Note: the PDK is modified. The flow below ran on IHP SG13G2 with a modified .lib file, in which the cells' delays, pin capacitances and power were randomly rescaled. The results are therefore not those of the original IHP SG13G2. The other PDK files (.lef, .gds, wire RC) are unchanged.

$ cat config.mk
export PLATFORM = ihp-sg13g2
export DESIGN_NAME = fft_stage_sequencer
export DESIGN_NICKNAME = d
export VERILOG_FILES = /design/src/rtl/fft_stage_sequencer.sv
export SDC_FILE = /design/constraint.sdc
export NUM_CORES = 1
export LEC_CHECK = 0
export BUFFER_PORTS_ARGS = -buffer_cell sg13g2_buf_2
export CORE_UTILIZATION = 40
export CTS_CLUSTER_DIAMETER = 80
export CTS_CLUSTER_SIZE = 7
export DETAILED_ROUTE_END_ITERATION = 8
export HOLD_SLACK_MARGIN = 0.03
export LIB_FILES = /design/modified/sg13g2_stdcell_typ_1p20V_25C.lib
export PLACE_DENSITY_LB_ADDON = 0.1
export SYNTH_ARGS = -nofsm -noshare
export SYNTH_HDL_FRONTEND = slang
export SYNTH_SLANG_ARGS = --single-unit
$ cat constraint.sdc
create_clock -name clk -period 2.25 [get_ports clk]
set_input_delay 0.45 -clock clk [delete_from_list [all_inputs] [get_ports clk]]
set_output_delay 0.45 -clock clk [all_outputs]
set_load 0.03 [all_outputs]
$ cat src/rtl/fft_stage_sequencer.sv
// Run sequencer for one FFT: sample load, SIZE butterfly stages, bit-reversed readout.
// Every output is a flop decoded from the next state, so pulses align exactly with their state.
module fft_stage_sequencer #(
  parameter int N       = 16,
  parameter int SIZE    = 4,
  parameter int STG_W   = 2,
  parameter int TIMEOUT = 4096
) (
  input  logic             clk,
  input  logic             rst,
  input  logic             start_fft,
  input  logic             load_done,
  input  logic             stage_done,
  input  logic             out_done,
  output logic             load_req,
  output logic             start_stage,
  output logic [STG_W-1:0] stage_idx,
  output logic             start_out,
  output logic             busy,
  output logic             done_o,
  output logic             err_o
);

  typedef enum logic [2:0] {
    S_IDLE     = 3'd0,
    S_LOAD     = 3'd1,
    S_STG_GO   = 3'd2,
    S_STG_WAIT = 3'd3,
    S_OUT_GO   = 3'd4,
    S_OUT_WAIT = 3'd5,
    S_DONE     = 3'd6
  } state_t;

  // Stage count never exceeds log2(N), so a mis-set SIZE cannot run past the data.
  localparam int STAGES = (SIZE < $clog2(N)) ? SIZE : $clog2(N);
  localparam logic [STG_W-1:0] LAST_STG = STG_W'(STAGES - 1);
  localparam int WD_W = (TIMEOUT > 1) ? $clog2(TIMEOUT) : 1;
  localparam logic [WD_W-1:0] WD_LAST = (TIMEOUT > 0) ? WD_W'(TIMEOUT - 1) : '0;
  localparam bit WD_EN = (TIMEOUT > 0);

  state_t           state_q, state_d;
  logic [STG_W-1:0] stage_idx_q, stage_idx_d;
  logic [WD_W-1:0]  wd_q, wd_d, wd_step;
  logic             wd_expired;
  logic             err_d;
  logic             load_req_q, start_stage_q, start_out_q, busy_q, done_q, err_q;

  assign wd_expired = WD_EN && (wd_q == WD_LAST);
  assign wd_step    = WD_EN ? (wd_q + WD_W'(1)) : '0;

  always_comb begin
    state_d     = state_q;
    stage_idx_d = stage_idx_q;
    wd_d        = wd_q;
    err_d       = 1'b0;
    case (state_q)
      S_IDLE: begin
        if (start_fft) begin
          state_d     = S_LOAD;
          stage_idx_d = '0;
          wd_d        = '0;
        end else begin
          state_d = S_IDLE;
        end
      end
      S_LOAD: begin
        // The awaited input is tested before expiry so it wins on the last cycle.
        if (load_done) begin
          state_d = S_STG_GO;
        end else if (wd_expired) begin
          state_d = S_IDLE;
          err_d   = 1'b1;
        end else begin
          wd_d = wd_step;
        end
      end
      S_STG_GO: begin
        state_d = S_STG_WAIT;
        wd_d    = '0;
      end
      S_STG_WAIT: begin
        if (stage_done) begin
          if (stage_idx_q == LAST_STG) begin
            state_d = S_OUT_GO;
          end else begin
            state_d     = S_STG_GO;
            stage_idx_d = stage_idx_q + STG_W'(1);
          end
        end else if (wd_expired) begin
          state_d = S_IDLE;
          err_d   = 1'b1;
        end else begin
          wd_d = wd_step;
        end
      end
      S_OUT_GO: begin
        state_d = S_OUT_WAIT;
        wd_d    = '0;
      end
      S_OUT_WAIT: begin
        if (out_done) begin
          state_d = S_DONE;
        end else if (wd_expired) begin
          state_d = S_IDLE;
          err_d   = 1'b1;
        end else begin
          wd_d = wd_step;
        end
      end
      S_DONE: begin
        state_d = S_IDLE;
      end
      default: begin
        state_d     = S_IDLE;
        stage_idx_d = '0;
        wd_d        = '0;
      end
    endcase
  end

  always_ff @(posedge clk or posedge rst) begin
    if (rst) begin
      state_q       <= S_IDLE;
      stage_idx_q   <= '0;
      wd_q          <= '0;
      load_req_q    <= 1'b0;
      start_stage_q <= 1'b0;
      start_out_q   <= 1'b0;
      busy_q        <= 1'b0;
      done_q        <= 1'b0;
      err_q         <= 1'b0;
    end else begin
      state_q       <= state_d;
      stage_idx_q   <= stage_idx_d;
      wd_q          <= wd_d;
      load_req_q    <= (state_d == S_LOAD);
      start_stage_q <= (state_d == S_STG_GO);
      start_out_q   <= (state_d == S_OUT_GO);
      busy_q        <= (state_d != S_IDLE);
      done_q        <= (state_d == S_DONE);
      err_q         <= err_d;
    end
  end

  assign load_req    = load_req_q;
  assign start_stage = start_stage_q;
  assign stage_idx   = stage_idx_q;
  assign start_out   = start_out_q;
  assign busy        = busy_q;
  assign done_o      = done_q;
  assign err_o       = err_q;

endmodule
$ cat ihp-sg13g2_excerpts/config.mk
# Some lines of ihp-sg13g2/config.mk
# The design's config.mk overrides what is set with ?=.
export DONT_USE_CELLS += \
sg13g2_lgcp_1 \
sg13g2_sighold \
sg13g2_slgcp_1 \
sg13g2_dfrbp_2
export IO_PLACER_V ?= Metal2
export IO_PLACER_H ?= Metal3
export CORE_MARGIN ?= 17.5
export PLACE_DENSITY ?= 0.65
export MIN_ROUTING_LAYER    ?= Metal2
export MAX_ROUTING_LAYER    ?= Metal5
$ cat ihp-sg13g2_excerpts/tech.lef
# Some lines of ihp-sg13g2/lef/sg13g2_tech.lef
LAYER Metal1
  TYPE ROUTING ;
  DIRECTION HORIZONTAL ;
  PITCH 0.42 ;
  WIDTH 0.16 ;
END Metal1
LAYER Metal2
  TYPE ROUTING ;
  DIRECTION VERTICAL ;
  PITCH 0.48 ;
  WIDTH 0.20 ;
END Metal2
LAYER Metal3
  TYPE ROUTING ;
  DIRECTION HORIZONTAL ;
  PITCH 0.42 ;
  WIDTH 0.20 ;
END Metal3
LAYER Metal4
  TYPE ROUTING ;
  DIRECTION VERTICAL ;
  PITCH 0.48 ;
  WIDTH 0.20 ;
END Metal4
LAYER Metal5
  TYPE ROUTING ;
  DIRECTION HORIZONTAL ;
  PITCH 0.42 ;
  WIDTH 0.20 ;
END Metal5
# Some lines of ihp-sg13g2/lef/sg13g2_stdcell.lef
SITE CoreSite
  CLASS CORE ;
  SIZE 0.48 BY 3.78 ;
END CoreSite
$ cat ihp-sg13g2_excerpts/setRC.tcl
# Some lines of ihp-sg13g2/setRC.tcl
# kohm/um and pF/um, for estimates until the routed wires are extracted.
set_layer_rc -layer Metal2 -resistance 2.53519E-03 -capacitance 1.69121E-04
set_layer_rc -layer Metal3 -resistance 1.54329E-03 -capacitance 1.82832E-04
set_layer_rc -layer Metal4 -resistance 6.31424E-04 -capacitance 1.66454E-04
set_layer_rc -layer Metal5 -resistance 6.84051E-04 -capacitance 8.57431E-05
set_wire_rc -signal -resistance 2.07259E-03 -capacitance 1.73072E-04
set_wire_rc -clock -resistance 2.48603E-03 -capacitance 1.44812E-04
$ cat ihp-sg13g2_excerpts/modified/cells.lib
/* Modified .lib (not the original IHP SG13G2 values) */
/* Excerpt of the modified library that the flow read. It holds, for a selection of cell families,
   the type with the most instances after synthesis of the first run. It also covers part of the
   worst setup path after synthesis of the first run. Delay tables are given for some arcs of that
   path, cut to the rows and columns near its slews and loads. The other tables are samples, cut to
   their first index points. Other cells, attributes and tables are omitted. */
/* /design/modified/sg13g2_stdcell_typ_1p20V_25C.lib (modified) */
library (sg13g2_stdcell_typ_1p20V_25C) {
  delay_model : table_lookup;
  capacitive_load_unit (1,pf);
  leakage_power_unit : "1pW";
  time_unit : "1ns";
  voltage_unit : "1V";
  nom_voltage : 1.2;
  power_lut_template (POWER_7x7ds1) {
    variable_1 : input_transition_time;
    variable_2 : total_output_net_capacitance;
  }
  lu_table_template (TIMING_DELAY_7x7ds1) {
    variable_1 : input_net_transition;
    variable_2 : total_output_net_capacitance;
  }
  power_lut_template (passive_POWER_7x1ds1) {
    variable_1 : input_transition_time;
  }
  cell (sg13g2_a21oi_1) {
    area : 9.072;
    cell_leakage_power : 54.949;
    pin (Y) {
      direction : "output";
      function : "!((A1*A2)+B1)";
      timing () {
        related_pin : "A1";
        timing_sense : negative_unate;
        timing_type : combinational;
        cell_rise (TIMING_DELAY_7x7ds1) {
          index_1 ("0.0186, 0.0966");
          index_2 ("0.001, 0.0234");
          values ( \
            "0.0342444, 0.130453", \
            "0.0530329, 0.154148" \
          );
        }
      }
      internal_power () {
        related_pin : "B1";
        rise_power (POWER_7x7ds1) {
          index_1 ("0.0186, 0.0966");
          index_2 ("0.001, 0.0234, 0.039");
          values ( \
            "0.00275597, 0.00330585, 0.00325512", \
            "0.00268293, 0.00300001, 0.00305904" \
          );
        }
      }
    }
    pin (A1) {
      direction : "input";
      capacitance : 0.00313448;
    }
    pin (A2) {
      direction : "input";
      capacitance : 0.00317147;
    }
    pin (B1) {
      direction : "input";
      capacitance : 0.00299342;
    }
  }
  cell (sg13g2_and2_1) {
    area : 9.072;
    cell_leakage_power : 60.5484;
    pin (X) {
      direction : "output";
      function : "(A*B)";
      timing () {
        related_pin : "A";
        timing_sense : positive_unate;
        timing_type : combinational;
        cell_rise (TIMING_DELAY_7x7ds1) {
          index_1 ("0.0186, 0.0966, 0.174");
          index_2 ("0.001, 0.0234");
          values ( \
            "0.0444193, 0.0905049", \
            "0.0659864, 0.112724", \
            "0.0801394, 0.127431" \
          );
        }
      }
    }
    pin (A) {
      direction : "input";
      capacitance : 0.0029748;
    }
    pin (B) {
      direction : "input";
      capacitance : 0.00296726;
    }
  }
  cell (sg13g2_buf_8) {
    area : 23.5872;
    cell_leakage_power : 450.249;
    pin (X) {
      direction : "output";
      function : "A";
      timing () {
        related_pin : "A";
        timing_sense : positive_unate;
        timing_type : combinational;
        cell_rise (TIMING_DELAY_7x7ds1) {
          index_1 ("0.0186, 0.0966, 0.174");
          index_2 ("0.001, 0.1872");
          values ( \
            "0.0407854, 0.093959", \
            "0.0683853, 0.122417", \
            "0.0863415, 0.141807" \
          );
        }
      }
    }
    pin (A) {
      direction : "input";
      capacitance : 0.00848012;
    }
  }
  cell (sg13g2_dfrbpq_1) {
    area : 48.9888;
    cell_leakage_power : 229.732;
    pin (Q) {
      direction : "output";
      function : "IQ";
      timing () {
        related_pin : "CLK";
        timing_sense : non_unate;
        timing_type : rising_edge;
        cell_rise (TIMING_DELAY_7x7ds1) {
          index_1 ("0.0186, 0.0966");
          index_2 ("0.001, 0.0234");
          values ( \
            "0.107855, 0.152874", \
            "0.133779, 0.179194" \
          );
        }
      }
    }
    pin (CLK) {
      direction : "input";
      capacitance : 0.00335131;
      internal_power () {
        rise_power (passive_POWER_7x1ds1) {
          index_1 ("0.0186, 0.0966");
          values ( \
            "0.0183377, 0.0176964" \
          );
        }
      }
    }
    pin (D) {
      direction : "input";
      capacitance : 0.00171774;
    }
    pin (RESET_B) {
      direction : "input";
      capacitance : 0.00615486;
    }
    ff (IQ,IQN) {
      clear : "RESET_B'";
      clocked_on : "CLK";
      next_state : "D";
    }
  }
  cell (sg13g2_inv_1) {
    area : 5.4432;
    cell_leakage_power : 23.3112;
    pin (Y) {
      direction : "output";
      function : "!(A)";
      timing () {
        related_pin : "A";
        timing_sense : negative_unate;
        timing_type : combinational;
        cell_rise (TIMING_DELAY_7x7ds1) {
          index_1 ("0.0186, 0.0966, 0.174");
          index_2 ("0.001, 0.0234, 0.039");
          values ( \
            "0.0119275, 0.0492402, 0.0743195", \
            "0.0231034, 0.0738798, 0.0999584", \
            "0.0286864, 0.0933974, 0.122517" \
          );
        }
      }
    }
    pin (A) {
      direction : "input";
      capacitance : 0.00249468;
    }
  }
  cell (sg13g2_mux2_1) {
    area : 18.144;
    cell_leakage_power : 177.364;
    pin (X) {
      direction : "output";
      function : "(!S*A0)+(S*A1)";
      timing () {
        related_pin : "A0";
        timing_sense : positive_unate;
        timing_type : combinational;
        cell_fall (TIMING_DELAY_7x7ds1) {
          index_1 ("0.0186, 0.0966");
          index_2 ("0.001, 0.0234");
          values ( \
            "0.0660861, 0.116699", \
            "0.0875724, 0.138927" \
          );
        }
      }
    }
    pin (A0) {
      direction : "input";
      capacitance : 0.00286397;
    }
    pin (A1) {
      direction : "input";
      capacitance : 0.00297115;
    }
    pin (S) {
      direction : "input";
      capacitance : 0.00520182;
    }
  }
  cell (sg13g2_nand2_1) {
    area : 7.2576;
    cell_leakage_power : 33.3107;
    pin (Y) {
      direction : "output";
      function : "!(A*B)";
    }
    pin (A) {
      direction : "input";
      capacitance : 0.00279935;
    }
    pin (B) {
      direction : "input";
      capacitance : 0.00288878;
    }
  }
  cell (sg13g2_nand3_1) {
    area : 9.072;
    pin (Y) {
      direction : "output";
      function : "!(A*B*C)";
      timing () {
        related_pin : "C";
        timing_sense : negative_unate;
        timing_type : combinational;
        cell_fall (TIMING_DELAY_7x7ds1) {
          index_1 ("0.0186, 0.0966");
          index_2 ("0.001, 0.0234, 0.039");
          values ( \
            "0.052579, 0.177112, 0.262608", \
            "0.0762615, 0.205862, 0.291816" \
          );
        }
      }
    }
    pin (A) {
      direction : "input";
      capacitance : 0.00279338;
    }
    pin (B) {
      direction : "input";
      capacitance : 0.00291921;
    }
    pin (C) {
      direction : "input";
      capacitance : 0.00288979;
    }
  }
  cell (sg13g2_nor2_1) {
    area : 7.2576;
    cell_leakage_power : 38.1448;
    pin (Y) {
      direction : "output";
      function : "!(A+B)";
      timing () {
        related_pin : "B";
        timing_sense : negative_unate;
        timing_type : combinational;
        cell_rise (TIMING_DELAY_7x7ds1) {
          index_1 ("0.0186, 0.0966");
          index_2 ("0.001, 0.0234");
          values ( \
            "0.022684, 0.107446", \
            "0.0373237, 0.13004" \
          );
        }
      }
    }
    pin (A) {
      direction : "input";
      capacitance : 0.00340556;
    }
    pin (B) {
      direction : "input";
      capacitance : 0.00326935;
    }
  }
  cell (sg13g2_o21ai_1) {
    area : 9.072;
    cell_leakage_power : 55.7216;
    pin (Y) {
      direction : "output";
      function : "!((A1+A2)*B1)";
      timing () {
        related_pin : "A1";
        timing_sense : negative_unate;
        timing_type : combinational;
        cell_rise (TIMING_DELAY_7x7ds1) {
          index_1 ("0.0186, 0.0966");
          index_2 ("0.001, 0.0234");
          values ( \
            "0.0414417, 0.138649", \
            "0.0591159, 0.15874" \
          );
        }
      }
      internal_power () {
        related_pin : "B1";
        rise_power (POWER_7x7ds1) {
          index_1 ("0.0186, 0.0966, 0.174");
          index_2 ("0.001, 0.0234");
          values ( \
            "0.00220946, 0.00287948", \
            "0.00200937, 0.00257155", \
            "0.00220282, 0.00238282" \
          );
        }
      }
    }
    pin (A1) {
      direction : "input";
      capacitance : 0.00330412;
    }
    pin (A2) {
      direction : "input";
      capacitance : 0.00327379;
    }
    pin (B1) {
      direction : "input";
      capacitance : 0.00314544;
    }
  }
  cell (sg13g2_or2_1) {
    area : 9.072;
    cell_leakage_power : 44.809;
    pin (X) {
      direction : "output";
      function : "(A+B)";
      timing () {
        related_pin : "A";
        timing_sense : positive_unate;
        timing_type : combinational;
        cell_rise (TIMING_DELAY_7x7ds1) {
          index_1 ("0.0186, 0.0966");
          index_2 ("0.001, 0.0234, 0.039");
          values ( \
            "0.0383294, 0.0831919, 0.112726", \
            "0.0636007, 0.108819, 0.13839" \
          );
        }
      }
    }
    pin (A) {
      direction : "input";
      capacitance : 0.00204906;
    }
    pin (B) {
      direction : "input";
      capacitance : 0.00190661;
    }
  }
}
Results with the modified .lib:
# == Use of the excerpt's cells after synthesis of the first run ==
# synth_cells_by_type
cell_type,count,area_um2
dfrbpq_1,23,1126.7
a21oi_1,21,190.5
o21ai_1,18,163.3
nor2_1,11,79.8
inv_1,10,54.4
nand2_1,8,58.1
and2_1,6,54.4
or2_1,4,36.3
buf_8,2,47.2
mux2_1,2,36.3
nand3_1,2,18.1
types not in the excerpt (18),38,437.2
total,145,2302.4

# == Worst setup path after synthesis of the first run, arc by arc ==
# OpenSTA, ideal clock, no wires.
# synth_path_start
path_type,input to register
port_arrival_ns,0.4500
# synth_path_arcs
cell_type,pins,edges,input_transition_ns,fanout,load_pF,arc_delay_ns
mux2_1,A0 -> X,fall -> fall,0.0000,2,0.0056,0.0714
mux2_1,A0 -> X,fall -> fall,0.0287,4,0.0120,0.0938
nor2_1,B -> Y,fall -> rise,0.0412,5,0.0153,0.0824
nand3_1,C -> Y,rise -> fall,0.0921,2,0.0063,0.1055
o21ai_1,A1 -> Y,fall -> rise,0.0736,1,0.0017,0.0570
# synth_path_end
arrival_time_ns,0.8602
required_ns,2.1666
path_slack_ns,1.3064

Results with the modified .lib:
==> results of run 1 <==
## worst register-to-register path: stages (launching register included)
cell	delay, ns
dfrbpq_1	0.17
and4_2	0.14
nand4_1	0.20
nand3b_1	0.15
nand2_2	0.08
or3_1	0.10
## cell usage in the layout (no fill, tap or decap), types with 2 or more instances in the layout
| cell | synthesis | routed |
|---|---|---|
| a21o_1 | 2 | 2 |
| a21oi_1 | 21 | 21 |
| and2_1 | 6 | 6 |
| and4_1 | 2 | 2 |
| buf_1 | 2 | 8 |
| buf_2 | 0 | 13 |
| buf_4 | 1 | 6 |
| dfrbpq_1 | 23 | 23 |
| inv_1 | 10 | 10 |
| mux2_1 | 2 | 2 |
| nand2_1 | 8 | 8 |
| nand2b_1 | 4 | 4 |
| nand3_1 | 2 | 2 |
| nand3b_1 | 2 | 2 |
| nand4_1 | 5 | 5 |
| nor2_1 | 11 | 11 |
| nor3_1 | 7 | 7 |
| nor4_1 | 4 | 4 |
| o21ai_1 | 18 | 18 |
| or2_1 | 4 | 4 |
## per-stage QoR
| step | instance area, µm² | hold WS [ns] | std cells |
|---|---|---|---|
| detailed placement | 2400 | 0.187 | 161 |
| finish | 2490 | 0.198 | 167 |
| floorplan | 2300 | 0.186 | 145 |
| CTS | 2490 | 0.200 | 167 |
| global placement | 2400 | 0.191 | 161 |
| global route | 2490 | 0.209 | 167 |
## cells by family (layout without fill, tap and decap cells)
| logic type | after synthesis | in the layout |
|---|---|---|
| flip-flops | 23 | 23 |
| buffers and inverters | 17 | 39 |
| multiplexers | 3 | 3 |
| AND/OR/NAND/NOR | 59 | 59 |
| AO/OA/AOI/OAI | 43 | 43 |
## synth_stat cells
cell and n:
dfrbpq_1 23, a21oi_1 21, o21ai_1 18, nor2_1 11
inv_1 10, nand2_1 8, nor3_1 7, and2_1 6
nand4_1 5, nand2b_1 4, nor4_1 4, or2_1 4
a21o_1 2, and4_1 2, buf_1 2, buf_8 2
mux2_1 2, nand3_1 2, nand3b_1 2, a221oi_1 1
a22oi_1 1, and4_2 1, buf_4 1, inv_2 1
inv_4 1, mux4_1 1, nand2_2 1, nor2b_1 1
or3_1 1
## sequential cells by signal, indices dropped and copies added, names as in the netlist
| register | flops |
|---|---|
| load_req | 1 |
| start_out | 1 |
| state_q | 3 |
| err_o | 1 |
| start_stage | 1 |
| busy | 1 |
| stage_idx | 2 |
| done_o | 1 |
| wd_q | 12 |
## where the power goes
group,internal (W),switching (W)
clock network,0.0000874,0.0000965
logic,0.000136,0.000224
registers,0.00109,0.0000455
## path summary, 6_finish.rpt
kind / startpoint / endpoint / slack (ns) / cells after the start
hold reg to reg: state_q[1] / done_o / 0.20 / 1
setup reg to reg: wd_q[0] / busy / 1.33 / 5
hold / removal: state_q[1] / done_o / 0.20 / 1
min in group asynchronous: rst / load_req / 0.49 / 2
max in group asynchronous: rst / state_q[0] / 1.41 / 4
setup / recovery: stage_done / wd_q[2] / 1.30 / 6
## metal layers
layer | track usage [%] | wire [µm] | up-vias
Metal1 | - | - | 573
Metal2 | 11.5 | 1940 | 503
Metal3 | 7.63 | 1720 | 17
Metal4 | 0 | 73 | 0
Metal5 | 0 | 0 | -
## area by class of cell
type / count / area share (%)
sequential: 23 / 45.3
multi-input combinational: 105 / 41.3
timing repair buffer: 21 / 7.07
clock buffer: 6 / 3.50
inverter: 12 / 2.92
==> impl_metrics.yaml, run 1 <==
status:
  status: "completed"
place:
  place_hpwl_mm: 2.93
  dpl_worst_slack_ns: 1.17
  portBuffers: 13
  place_congestion: 0.470
clocking:
  cts_made_buffers: 5
  ctsResizeCount: 0
  clockBufferDepth: 2
  cts_setup_buffers: 0
  clkSlewWorstSetupHoldPaths_ns: 0.04
  clockRootBuffer: "buf_4"
  htreeDepth: 2
  clock-sinks: 23
  hold_buffers: 0
  tritoncts: "built"
  clk_latency_ns: 0.14
sta:
  final.setup.worst_slack_ns: 1.30
  tightest_slew_ns: 0.218
  period_minus_slack_ns: 0.947
  fin_crit_sh_pct: 42.1
  finalSetupTns_ns: 0
  fanout_violations: 0
  finalSetupViolations: 0
  rsz0062_at_grt: "no"
  final.setup_skew_ns: 0.00267
  maxSlewHeadroom_pct: 91.3
  clock.fmax_mhz: 1060
  hold_viol: 0
  slew_viol_final: 0
detailed_routing:
  drt_iter0_drc: 98
  routed_via_density: 6.54
  dr_total_vias: 1093
  drtPass1Iterations: 4
  wirelength_mm: 3.74
  ant_nets: 0
  routedWlPerCell_um: 22.4
  route.detailed.drc: 0
cells_and_area:
  fin_nets: 174
  utilization_pct: 46.0
  antenna_cells: 0
  n_fill_cell: 337
  multi_input_area_um2: 1030
  syn_to_final_growth_pct: 8.12
  ff_latch_area_um2: 1130
  drive_above_1_share_pct: 13.8
floorplan:
  die_area_um2: 12300
  n_tap_cell: 0
  fp.dieH_um: 111
  start_util_pct: 42.5
  die_w_um: 111
  core_area_um2: 5410
  num_rows: 19
  ioPinCount: 14
grt:
  grt_pass1_wl_mm: 6.29
  grtUsageTotal_pct: 4.66
  grt_pass1_vias: 1077
  grt_antenna_before_repair: 0
  gr-total-overflow: 0
  grt_max_degree: 9
critical_path:
  critPathMaxStageDelay_ns: 0.13
  path_cells: "buf_2, or2_1, mux2_1, nor2_1, nand3_1, o21ai_1"
  cpMaxStageDelayCell: "nand3_1"
  crit_type: "in2reg"
  cp-end-kind: "register"
  worstPathRequired_ns: 2.30
  crit_arrival_ns: 1.00
  worstPathMaxFanout: 5
  path_buf_inv: 1
  path_delay_family: "simple AND/OR/NAND/NOR gates"
  critPathLaunchType: "primary input"
synth:
  netlist_area_um2: 2300
  synth-compound-area-share_pct: 17.6
  synth-simple-area-share_pct: 23.8
  synthCells: 145
  synth_top_cell_area_share_pct: 48.9
  muxShareOfSynthArea_pct: 3.23
  yosysTopAreaCell: "dfrbpq_1"
  syn_nets: 151
  ys_seq_area_share_pct: 48.9
  synth_comb_area_leader: "simple AND/OR/NAND/NOR gates"
  ys_types: 29
  ys_top_cells_by_area: "dfrbpq_1, a21oi_1, o21ai_1, nor2_1, nor3_1"
  yosys_warnings: 1
  syn_area_per_cell_um2: 15.9
  synthXorXnorAreaFrac_pct: 0
  synth-seq-cells: 23
power_and_ir_drop:
  p_total_w: 0.00168
  leakage_nw: 83.7
  power.density_nw_per_um2: 676
  ir_drop_v: 0.00378
run:
  max-cap-violations: 0
min_path:
  holdCritPathClass: "reg2reg"
(Power assumes the default switching activity.)
==> inputs of run 2 (changes only) <==
clock period = 0.9 ns   (was 2.25 ns; I/O delays follow)
Results with the modified .lib:
==> impl_metrics.yaml, run 2 (same netlist as run 1, synthesis figures left out) <==
power_and_ir_drop:
  power.density_nw_per_um2: 1640
  leakage_nw: 82.7
  ir_drop_v: 0.0161
grt:
  grt_antenna_before_repair: 0
  grtUsageTotal_pct: 4.71
  grt_pass1_vias: 1114
  grt_pass1_wl_mm: 6.38
  gr-total-overflow: 0
  grt_max_degree: 9
critical_path:
  cpMaxStageDelayCell: "dfrbpq_1"
  r2r_setup_slack_ns: 0.07
  critPathLaunchType: "register"
  path_cells: "and4_1, nand4_1, buf_2, a221oi_1, inv_1, or3_1"
  crit_type: "reg2reg"
  worstPathMaxFanout: 7
  cp-end-kind: "register"
  worstPathRequired_ns: 0.96
  crit_arrival_ns: 0.89
  critPathMaxStageDelay_ns: 0.17
sta:
  hold_viol: 0
  final.setup_skew_ns: 0.00407
  finalSetupViolations: 0
  fin_crit_sh_pct: 92.3
  fanout_violations: 0
  clock.fmax_mhz: 1200
  tightest_slew_ns: 0.186
  slew_viol_final: 0
  maxSlewHeadroom_pct: 92.6
  period_minus_slack_ns: 0.831
  finalSetupTns_ns: 0
  rsz0062_at_grt: "no"
floorplan:
  fp.dieH_um: 111
  n_tap_cell: 0
  die_area_um2: 12300
  core_area_um2: 5410
  num_rows: 19
  start_util_pct: 42.5
  die_w_um: 111
  ioPinCount: 14
place:
  place_congestion: 0.469
  portBuffers: 13
  place_hpwl_mm: 3.11
cells_and_area:
  largest_reg_flops: 12
  final_cell_mix: "a21oi_1, dfrbpq_1, o21ai_1"
  drive_above_1_share_pct: 17.5
  top_register: "wd_q"
  ff_latch_area_um2: 1130
  syn_to_final_growth_pct: 12.4
  fin_nets: 184
  utilization_pct: 47.8
  n_fill_cell: 324
  antenna_cells: 0
  multi_input_area_um2: 1030
clocking:
  clockRootBuffer: "buf_4"
  clockBufferDepth: 2
  htreeDepth: 2
  clock-sinks: 23
  tritoncts: "built"
  cts_made_buffers: 5
  clkSlewWorstSetupHoldPaths_ns: 0.03
  clk_latency_ns: 0.14
detailed_routing:
  drt_iter0_drc: 140
  wirelength_mm: 4.06
  route.detailed.drc: 0
  ant_nets: 0
  drtPass1Iterations: 4
  routedWlPerCell_um: 22.9
  routed_via_density: 6.59
  dr_total_vias: 1166
status:
  status: "completed"
min_path:
  holdCritPathClass: "in2reg"
run:
  max-cap-violations: 0
[run 2: final timing paths]
kind / cells past startpoint / from / endpoint
max: 6 / wd_q[8] / busy
min: 3 / out_done / done_o
max reg2reg: 6 / wd_q[8] / busy
min reg2reg: 1 / wd_q[10] / wd_q[10]
max in group asynchronous: 3 / rst / state_q[1]
min in group asynchronous: 2 / rst / load_req
[run 2: stage by stage]
stage	hold slack, ns	total power, W	instances	cell area (µm²)	worst slack [ns]
after floorplan	0.186	0.00357	145	2300	0.150
after global placement	0.196	0.00379	166	2450	0.0352
after detailed placement	0.203	0.00381	166	2450	0.0472
after CTS	0.164	0.00426	172	2540	0.0383
after global routing	0.164	0.00443	177	2590	0.000820
final	0.168	0.00425	177	2590	0.0694
[run 2: routing by layer]
metal   GRT usage [%]  vias to the layer above  wire length (µm)
Metal1              -                      598                 -
Metal3           7.48                       37              1790
Metal5              0                        -                 0
Metal4              0                        0               149
Metal2           11.9                      531              2130
[run 2: layout make-up]
| cell class | count | share of cell area [%] |
|---|---|---|
| multi-input combinational | 105 | 39.7 |
| inverter | 12 | 2.81 |
| clock buffer | 6 | 3.37 |
| sequential | 23 | 43.7 |
| timing repair buffer | 31 | 10.4 |
[run 2: timing repair]
action                     4_1_cts  5_1_grt
setup buffers                    0        5
resized for setup                0        3
setup endpoints to repair        0        2
hold buffers                     0        0
[run 2: critical path: cells and delay by family (launching register included)]
family                 cells  cell delay [ns]
AO/OA/AOI/OAI              1             0.13
buffers and inverters      2             0.12
flip-flops                 1             0.17
AND/OR/NAND/NOR            3             0.33
[run 2: report_power, final]
part           total [W]  internal, W  switching [W]
Clock           0.000452     0.000218       0.000233
Combinational   0.000946     0.000379       0.000568
Sequential       0.00285      0.00274       0.000115
Total            0.00425      0.00334       0.000916
